File: config.mk
export PLATFORM = ihp-sg13g2
export DESIGN_NAME = div_32
export DESIGN_NICKNAME = d
export VERILOG_FILES = /design/src/rtl/div_32_pkg.sv /design/src/rtl/div_32_step.sv /design/src/rtl/div_32.sv
export SDC_FILE = /design/constraint.sdc
export NUM_CORES = 1
export LEC_CHECK = 0
export BUFFER_PORTS_ARGS = -buffer_cell sg13g2_buf_2
export CORE_ASPECT_RATIO = 1.25
export CORE_MARGIN = 25
export CORE_UTILIZATION = 55
export DETAILED_ROUTE_END_ITERATION = 8
export GPL_TIMING_DRIVEN = 0
export PLACE_DENSITY = 0.72
export REMOVE_ABC_BUFFERS = 1
export SYNTH_ARGS = -nofsm -noshare
export SYNTH_HDL_FRONTEND = slang
export SYNTH_SLANG_ARGS = --single-unit
File: constraint.sdc
create_clock -name clock -period 7.65 [get_ports clock]
set_clock_uncertainty 0.2 [all_clocks]
set_input_delay 0.765 -clock clock [delete_from_list [all_inputs] [get_ports clock]]
set_output_delay 0.765 -clock clock [all_outputs]
set_load 0.005 [all_outputs]
File: src/rtl/div_32_pkg.sv
// Shared definitions for the iterative signed divider: state encoding,
// iteration count and the magnitude helper used at operand capture.
package div_32_pkg;

    localparam int          DIV_ITER = 32;
    localparam logic [31:0] INT_MIN  = 32'h8000_0000;

    typedef enum logic [1:0] {
        IDLE = 2'd0,
        RUN  = 2'd1,
        FIX  = 2'd2,
        DONE = 2'd3
    } div_state_t;

    // INT_MIN maps onto itself, which is the correct magnitude read as unsigned.
    function automatic logic [31:0] abs32(input logic [31:0] x);
        return x[31] ? (~x + 32'd1) : x;
    endfunction

endpackage

File: src/rtl/div_32_step.sv
// One restoring shift-subtract iteration on the {R,Q} working register.
module div_step (
    input  logic [63:0] rq_in,
    input  logic [31:0] divisor,
    output logic [63:0] rq_out
);

    logic [63:0] shifted;
    logic [32:0] trial;

    always_comb begin
        shifted = {rq_in[62:0], 1'b0};
        // The bit shifted out of R becomes the 33rd bit of the trial difference.
        trial   = {rq_in[63], shifted[63:32]} - {1'b0, divisor};
        if (!trial[32]) begin
            rq_out = {trial[31:0], shifted[31:1], 1'b1};
        end else begin
            rq_out = {shifted[63:1], 1'b0};
        end
    end

endmodule

File: src/rtl/div_32.sv
// Multicycle 32-bit signed divider: sign/magnitude capture, 32 restoring
// iterations, a sign/overflow fix cycle and a one-cycle ready pulse.
// Handshake: ctrl_DIV is a one-cycle start pulse accepted in any state (it
// aborts a running divide); data_resultRDY pulses once per completed divide,
// with data_result/data_exception valid from that cycle until the next one.
module div_32
    import div_32_pkg::*;
#(
    parameter int WIDTH = 32
) (
    input  logic             clock,
    input  logic             reset,
    input  logic             ctrl_DIV,
    input  logic [WIDTH-1:0] data_operandA,
    input  logic [WIDTH-1:0] data_operandB,
    output logic [WIDTH-1:0] data_result,
    output logic             data_exception,
    output logic             data_resultRDY,
    output logic             busy,
    output div_state_t       dbg_state
);

    localparam logic [4:0] LAST_ITER = 5'(DIV_ITER - 1);

    div_state_t  state, state_next;
    logic [4:0]  count;
    logic [63:0] rq, rq_next;
    logic [31:0] abs_b, op_a, op_b;
    logic        sign;
    logic        div_zero;
    logic [31:0] quotient;
    logic        overflow;

    div_step u_step (
        .rq_in  (rq),
        .divisor(abs_b),
        .rq_out (rq_next)
    );

    assign div_zero = (data_operandB == 32'd0);
    assign quotient = sign ? (~rq[31:0] + 32'd1) : rq[31:0];
    assign overflow = (op_a == INT_MIN) && (op_b == 32'hFFFF_FFFF);

    always_ff @(posedge clock or posedge reset) begin
        if (reset) begin
            state <= IDLE;
        end else begin
            state <= state_next;
        end
    end

    always_comb begin
        state_next     = state;
        data_resultRDY = 1'b0;
        busy           = 1'b0;
        case (state)
            IDLE: state_next = IDLE;
            RUN: begin
                busy = 1'b1;
                if (count == LAST_ITER) state_next = FIX;
            end
            FIX: begin
                busy       = 1'b1;
                state_next = DONE;
            end
            DONE: begin
                data_resultRDY = 1'b1;
                state_next     = IDLE;
            end
            default: state_next = IDLE;
        endcase
        // A start request wins from every state, including an abort of RUN/FIX.
        if (ctrl_DIV) state_next = div_zero ? DONE : RUN;
    end

    always_ff @(posedge clock or posedge reset) begin
        if (reset) begin
            count          <= 5'd0;
            rq             <= 64'd0;
            abs_b          <= 32'd0;
            op_a           <= 32'd0;
            op_b           <= 32'd0;
            sign           <= 1'b0;
            data_result    <= 32'd0;
            data_exception <= 1'b0;
        end else if (ctrl_DIV) begin
            sign  <= data_operandA[31] ^ data_operandB[31];
            abs_b <= abs32(data_operandB);
            op_a  <= data_operandA;
            op_b  <= data_operandB;
            rq    <= {32'd0, abs32(data_operandA)};
            count <= 5'd0;
            if (div_zero) begin
                data_result    <= 32'd0;
                data_exception <= 1'b1;
            end
        end else begin
            case (state)
                RUN: begin
                    rq    <= rq_next;
                    count <= count + 5'd1;
                end
                FIX: begin
                    data_result    <= overflow ? INT_MIN : quotient;
                    data_exception <= overflow;
                end
                default: ;
            endcase
        end
    end

    assign dbg_state = state;

endmodule

==> out/metrics.yaml, run 1 <==
run_status: "finished with violations"
violations: "max-fanout violations"
worst-setup-path-type: "input pin to flop"
die_w_um: 229
worst_path_largest_cell_delay_ps: 280
antenna_found_initial: 0
std_cell_rows: 58
final_util: 0.630
initial_core_util: 0.564
crit_buf_inv: 3
rsz0062_at_grt: "false"
cap_violations: 0
hp-class: "flop to flop"
globalplace.congestion: 0.506
cts-root-buf: "buf_8"
fin_nets: 1654
place_hpwl_um: 36100
vias_per_cell: 6.57
vdd_drop_max_v: 0.00209
max-slew-margin-rel: 0.867
grt_overflow: 0
path_cells: "buf_2 -> or3_1 -> or4_1 -> nor4_2 -> nand4_1 -> nor4_2 -> nand3b_1 -> nor3_2 -> nand3_1 -> nor3_2 -> nand4_1 -> nor2b_1 -> buf_1 -> buf_1 -> nand2_2 -> o21ai_1"
track_usage: 0.0991
drt_iter0_markers: 664
synthFlopType: "dfrbpq_1"
tap_cells: 0
clkTransAtPathRegs_ps: 30
dieArea_um2: 62700
grt_max_degree: 17
fin_crit_ps: 3630
yosysMostFrequentCell: "dfrbpq_1"
drcViolationCount: 0
ys_warn_count: 1
drive_gt1_frac: 0.121
ys_ff_latch: 200
drv_fanout: 1
hold_buffers: 0
syn2layout_area_growth_pct: 11.6
synth_top_area_frac: 0.445
worst_pin_slew_ps: 333
crit_family: "simple AND/OR/NAND/NOR gates"
wl_um: 46500
first_pass_iters: 5
p_per_area_nw_per_um2: 123
yosys.area.top_type: "dfrbpq_1"
clk_latency_ps: 380
ys_seq_area_frac: 0.445
post_cts_resized: 0
port_buffers: 103
synth_area_per_cell_um2: 15.8
finalMaxSlewViolations: 0
crit_path_start_kind: "input pin"
finalHoldViolations: 0
core_um2: 39000
grt_pass1_wl_um: 72900
period_share: 0.475
tns_ps: 0
ioPinCount: 104
cts_tree: "done"
finalSetupViolCount: 0
die_h_um: 274
critPathMaxFanout: 8
ant_nets: 0
clockBufferDepth: 3
cp_slowest_cell: "nand3b_1"
syn_area_um2: 22000
synthCells: 1396
cts_sinks: 200
cp_data_arrival_time_ps: 3690
cts_setup_buffers: 0
wire_per_inst_um: 29.2
synthDistinctLibCells: 36
max_freq_ghz: 0.275
synth_common_cells: "dfrbpq_1 (200), nor2_1 (126), nand2_1 (106), o21ai_1 (98), a21oi_1 (97)"
placed_cell_area_um2: 23000
yosys-top-cells-area: "dfrbpq_1 (44%), mux2_1 (7.1%), xor2_1 (4.7%)"
cts-buffers-inserted: 49
antenna-diode-count: 0
htreeDepth: 5
grt_pass1_vias: 10600
finalInstanceArea_um2: 24600
cp_data_required_time_ps: 7710
endpoint_kind: "flop"
p_leak_nw: 1050
vias: 10500
-- layout by cell type (no fill, tap or decap), types with 2 or more instances in the layout --
master,count
dfrbpq_1,200
buf_1,138
nor2_1,126
nand2_1,106
buf_2,103
o21ai_1,98
a21oi_1,97
mux2_1,86
inv_1,77
xor2_1,72
xnor2_1,57
nand2b_1,52
nor3_1,51
nor4_1,42
nand3_1,36
buf_8,33
a22oi_1,31
nor2b_1,29
nand2_2,28
nand4_1,27
buf_16,16
nand3b_1,13
or3_1,12
or2_1,12
and2_1,11
or4_1,9
a21o_1,7
nor4_2,6
and3_1,5
a221oi_1,5
nor3_2,3
and4_1,2
-- final timing paths --
check | startpoint | endpoint | slack [ps] | cells past startpoint
setup / recovery | data_operandB[0] | data_result[12] | 4020 | 16
hold / removal | data_result[5] | data_result[5] | 80 | 2
setup reg to reg | abs_b[9] | rq[38] | 4210 | 16
hold reg to reg | data_result[5] | data_result[5] | 80 | 2
max in group asynchronous | reset | op_b[31] | 5450 | 8
min in group asynchronous | reset | rq[60] | 770 | 4
-- cell families after synthesis --
kind of cell	Yosys count	share of synthesized area
buffers and inverters	170	0.0587
XOR/XNOR	129	0.0850
multiplexers	86	0.0708
flip-flops	200	0.445
AO/OA/AOI/OAI	239	0.104
AND/OR/NAND/NOR	572	0.237
-- sequential cells by signal, summed over array words and instances (netlist names) --
signal          cells
rq                 64
abs_b              32
data_result        32
op_a               32
op_b               31
count               5
dbg_state           2
data_exception      1
sign                1
-- metal layers --
metal,part of all wire,track usage,wire length (um),vias to the layer above
Metal1,-,-,-,5310
Metal2,0.54,0.252,25300,4919
Metal3,0.42,0.152,19700,237
Metal4,0.033,0.00178,1510,2
Metal5,0.000064,0,3,-
-- through the flow --
step	setup WS, ps	hold WS, ps	total power, mW	instances
floorplan	3090	70.2	1.94	1295
global placement	1640	70.8	2.08	1398
detailed placement	3670	74.3	2.07	1536
CTS	4090	81.9	3.02	1593
global route	3830	93.1	3.13	1593
finish	4020	77.8	3.02	1593
-- worst register-to-register path, stage by stage, from the launching register on --
cell and delay [ps]:
dfrbpq_1 210, nand2b_1 130, nand3_1 80, nand4_1 220, nor4_1 310, or4_1 210
a21o_1 190, o21ai_1 130, nand4_1 90, nand4_1 220, nand4_1 100, nand4_1 310
buf_1 240, buf_1 190, buf_1 190, mux2_1 170, nor4_2 120
-- final cells by class --
type / count / area, um2
fill: 2001 / 14400
multi-input combinational: 1026 / 10900
sequential: 200 / 9800
timing repair buffer: 241 / 1940
clock buffer: 49 / 1500
inverter: 69 / 376
clock inverter: 8 / 43.5
-- power by group --
group          total [mW]  internal [mW]  switching [mW]
Combinational       0.433          0.200           0.234
Sequential           1.63           1.54          0.0864
Clock               0.958          0.625           0.332
Total                3.02           2.37           0.652
Note: power is estimated with default switching activity, not from simulation.
==> inputs of run 2 (changes only) <==
==> constraint.sdc (replaced) <==
create_clock -name clock -period 3.65 [get_ports clock]
set_clock_uncertainty 0.2 [all_clocks]
set_input_delay 0.365 -clock clock [delete_from_list [all_inputs] [get_ports clock]]
set_output_delay 0.365 -clock clock [all_outputs]
set_load 0.005 [all_outputs]
==> out/metrics.yaml, run 2 (same netlist as run 1, synthesis figures left out) <==
fin_ws_ps: 171
vdd_drop_max_v: 0.00430
drive_gt1_frac: 0.119
cp_data_arrival_time_ps: 3530
clockBufferDepth: 3
tap_cells: 0
max_freq_ghz: 0.287
antenna_found_initial: 0
hp-class: "input pin to flop"
drt_iter0_markers: 674
finalInstanceArea_um2: 25400
final_cell_mix: "dfrbpq_1 (200), buf_1 (138), nor2_1 (126)"
drv_fanout: 1
cts-buffers-inserted: 49
globalplace.congestion: 0.506
ioPinCount: 104
period_share: 0.953
largest_reg_flops: 64
tns_ps: 0
vias_per_cell: 6.49
vias: 10700
preCtsSetupSlack_ps: 70.6
track_usage: 0.0998
htreeDepth: 5
dieArea_um2: 62700
place_inst: 1536
clkPwrFrac: 0.314
fin_crit_ps: 3480
largest-register: "rq"
switching_share: 0.216
drcViolationCount: 0
initial_core_util: 0.564
grt_max_degree: 17
max-slew-margin-rel: 0.855
total_power_mw: 6.37
layout.cells.non_filler: 1645
crit_path_start_kind: "input pin"
cp_slowest_cell: "dlygate4sd3_1"
grt_pass1_vias: 10800
port_buffers: 103
dr_wl_metal3_um: 19900
violations: "max-fanout violations"
critPathMaxFanout: 8
core_um2: 39000
wire_per_inst_um: 28.8
combPwrFrac: 0.149
internal-power_mw: 4.99
die_w_um: 229
die_h_um: 274
crit_family: "simple AND/OR/NAND/NOR gates"
power.switching_mw: 1.37
cp_data_required_time_ps: 3700
wl_metal4_um: 1830
cts_tree: "done"
p_per_area_nw_per_um2: 250
std_cell_rows: 58
wl_um: 47300
fin_nets: 1706
endpoint_kind: "flop"
pwr-share-seq: 0.536
ant_nets: 0
clk_latency_ps: 380
cap_violations: 0
run_status: "finished with violations"
crit_buf_inv: 5
place_hpwl_um: 36100
worst_pin_slew_ps: 364
worst-setup-path-type: "input pin to flop"
p_leak_nw: 1020
placed_cell_area_um2: 23000
path_cells: "dlygate4sd3_1 -> buf_2 -> or3_1 -> or4_1 -> nor4_2 -> nand4_1 -> nor4_2 -> nand3b_1 -> buf_4 -> nor3_2 -> nand3_1 -> nor3_2 -> nand4_1 -> nor2b_1 -> buf_1 -> buf_2 -> nand2_2 -> o21ai_1"
antenna-diode-count: 0
wl_metal2_um: 25600
cts_sinks: 200
grt_pass1_wl_um: 73500
grt_overflow: 0
layout_commonest_cell: "dfrbpq_1"
finalSetupViolCount: 0
cts-root-buf: "buf_8"
worst_path_largest_cell_delay_ps: 370
finalHoldViolations: 0
finalMaxSlewViolations: 0
clkTransAtPathRegs_ps: 30
syn2layout_area_growth_pct: 15.5
first_pass_iters: 5
## run 2: changes by cell type in the layout (fill, tap and decap cells not counted), sizes merged
cell,previous run,this run
dlygate4sd3,0,49
buf,290,293
## run 2: repair_timing
action                                  4_1_cts  5_1_grt
gates resized for setup                       0        2
endpoints found under the hold margin        32       18
endpoints found under the setup margin        0       31
hold buffers                                 31       18
setup buffers                                 0        3
## run 2: power by group through the flow
stage                     sequential, mW  combinational [mW]  clock [mW]
final                               3.42               0.951        2.00
after global routing                3.44                1.05        2.11
after CTS                           3.41               0.922        2.01
after detailed placement            3.44               0.893           0
after global placement              3.49               0.871           0
after floorplan                     3.42               0.652           0
## run 2: worst paths after layout
path                                        start              end  slack (ps)  cells past startpoint
worst min register to register     data_result[5]   data_result[5]          80                      2
worst min-delay path            data_operandB[20]         op_b[20]          20                      2
worst max register to register           abs_b[0]           rq[38]         260                     17
min in group asynchronous                   reset           rq[60]         390                      4
max in group asynchronous                   reset         op_b[31]        1830                      8
worst max-delay path             data_operandB[1]  data_result[12]         170                     18
## run 2: cell type report
| cell class | count | area, um2 |
|---|---|---|
| clock buffers | 49 | 1500 |
| clock inverters | 8 | 43.5 |
| fillers | 1935 | 13600 |
| inverters | 69 | 376 |
| multi-input cells | 1026 | 10900 |
| flip-flops and latches | 200 | 9800 |
| repair buffers | 293 | 2770 |
## run 2: stage by stage
step | hold WS, ps | util
global placement | 70.8 | 0.565
floorplan | 70.2 | -
detailed placement | 74.3 | 0.590
global route | 0.126 | 0.652
CTS | 0.317 | 0.643
finish | 19.0 | 0.652
## run 2: routing by layer
layer,GRT usage,part of all wire
Metal5,0,0.00049
Metal4,0.00178,0.039
Metal3,0.152,0.42
Metal2,0.255,0.54
## run 2: worst register-to-register path, stage delays in order, from the launching register on
cell and delay, ps:
dfrbpq_1 230, nor2b_2 160, nand3_1 120, a22oi_1 210, nor4_2 110, or4_1 250, a21o_1 190, o21ai_1 110
nand4_1 180, and3_1 150, or4_1 210, nand4_1 60, buf_4 100, buf_1 190, buf_1 220, buf_1 210
mux2_1 210, nor4_2 120
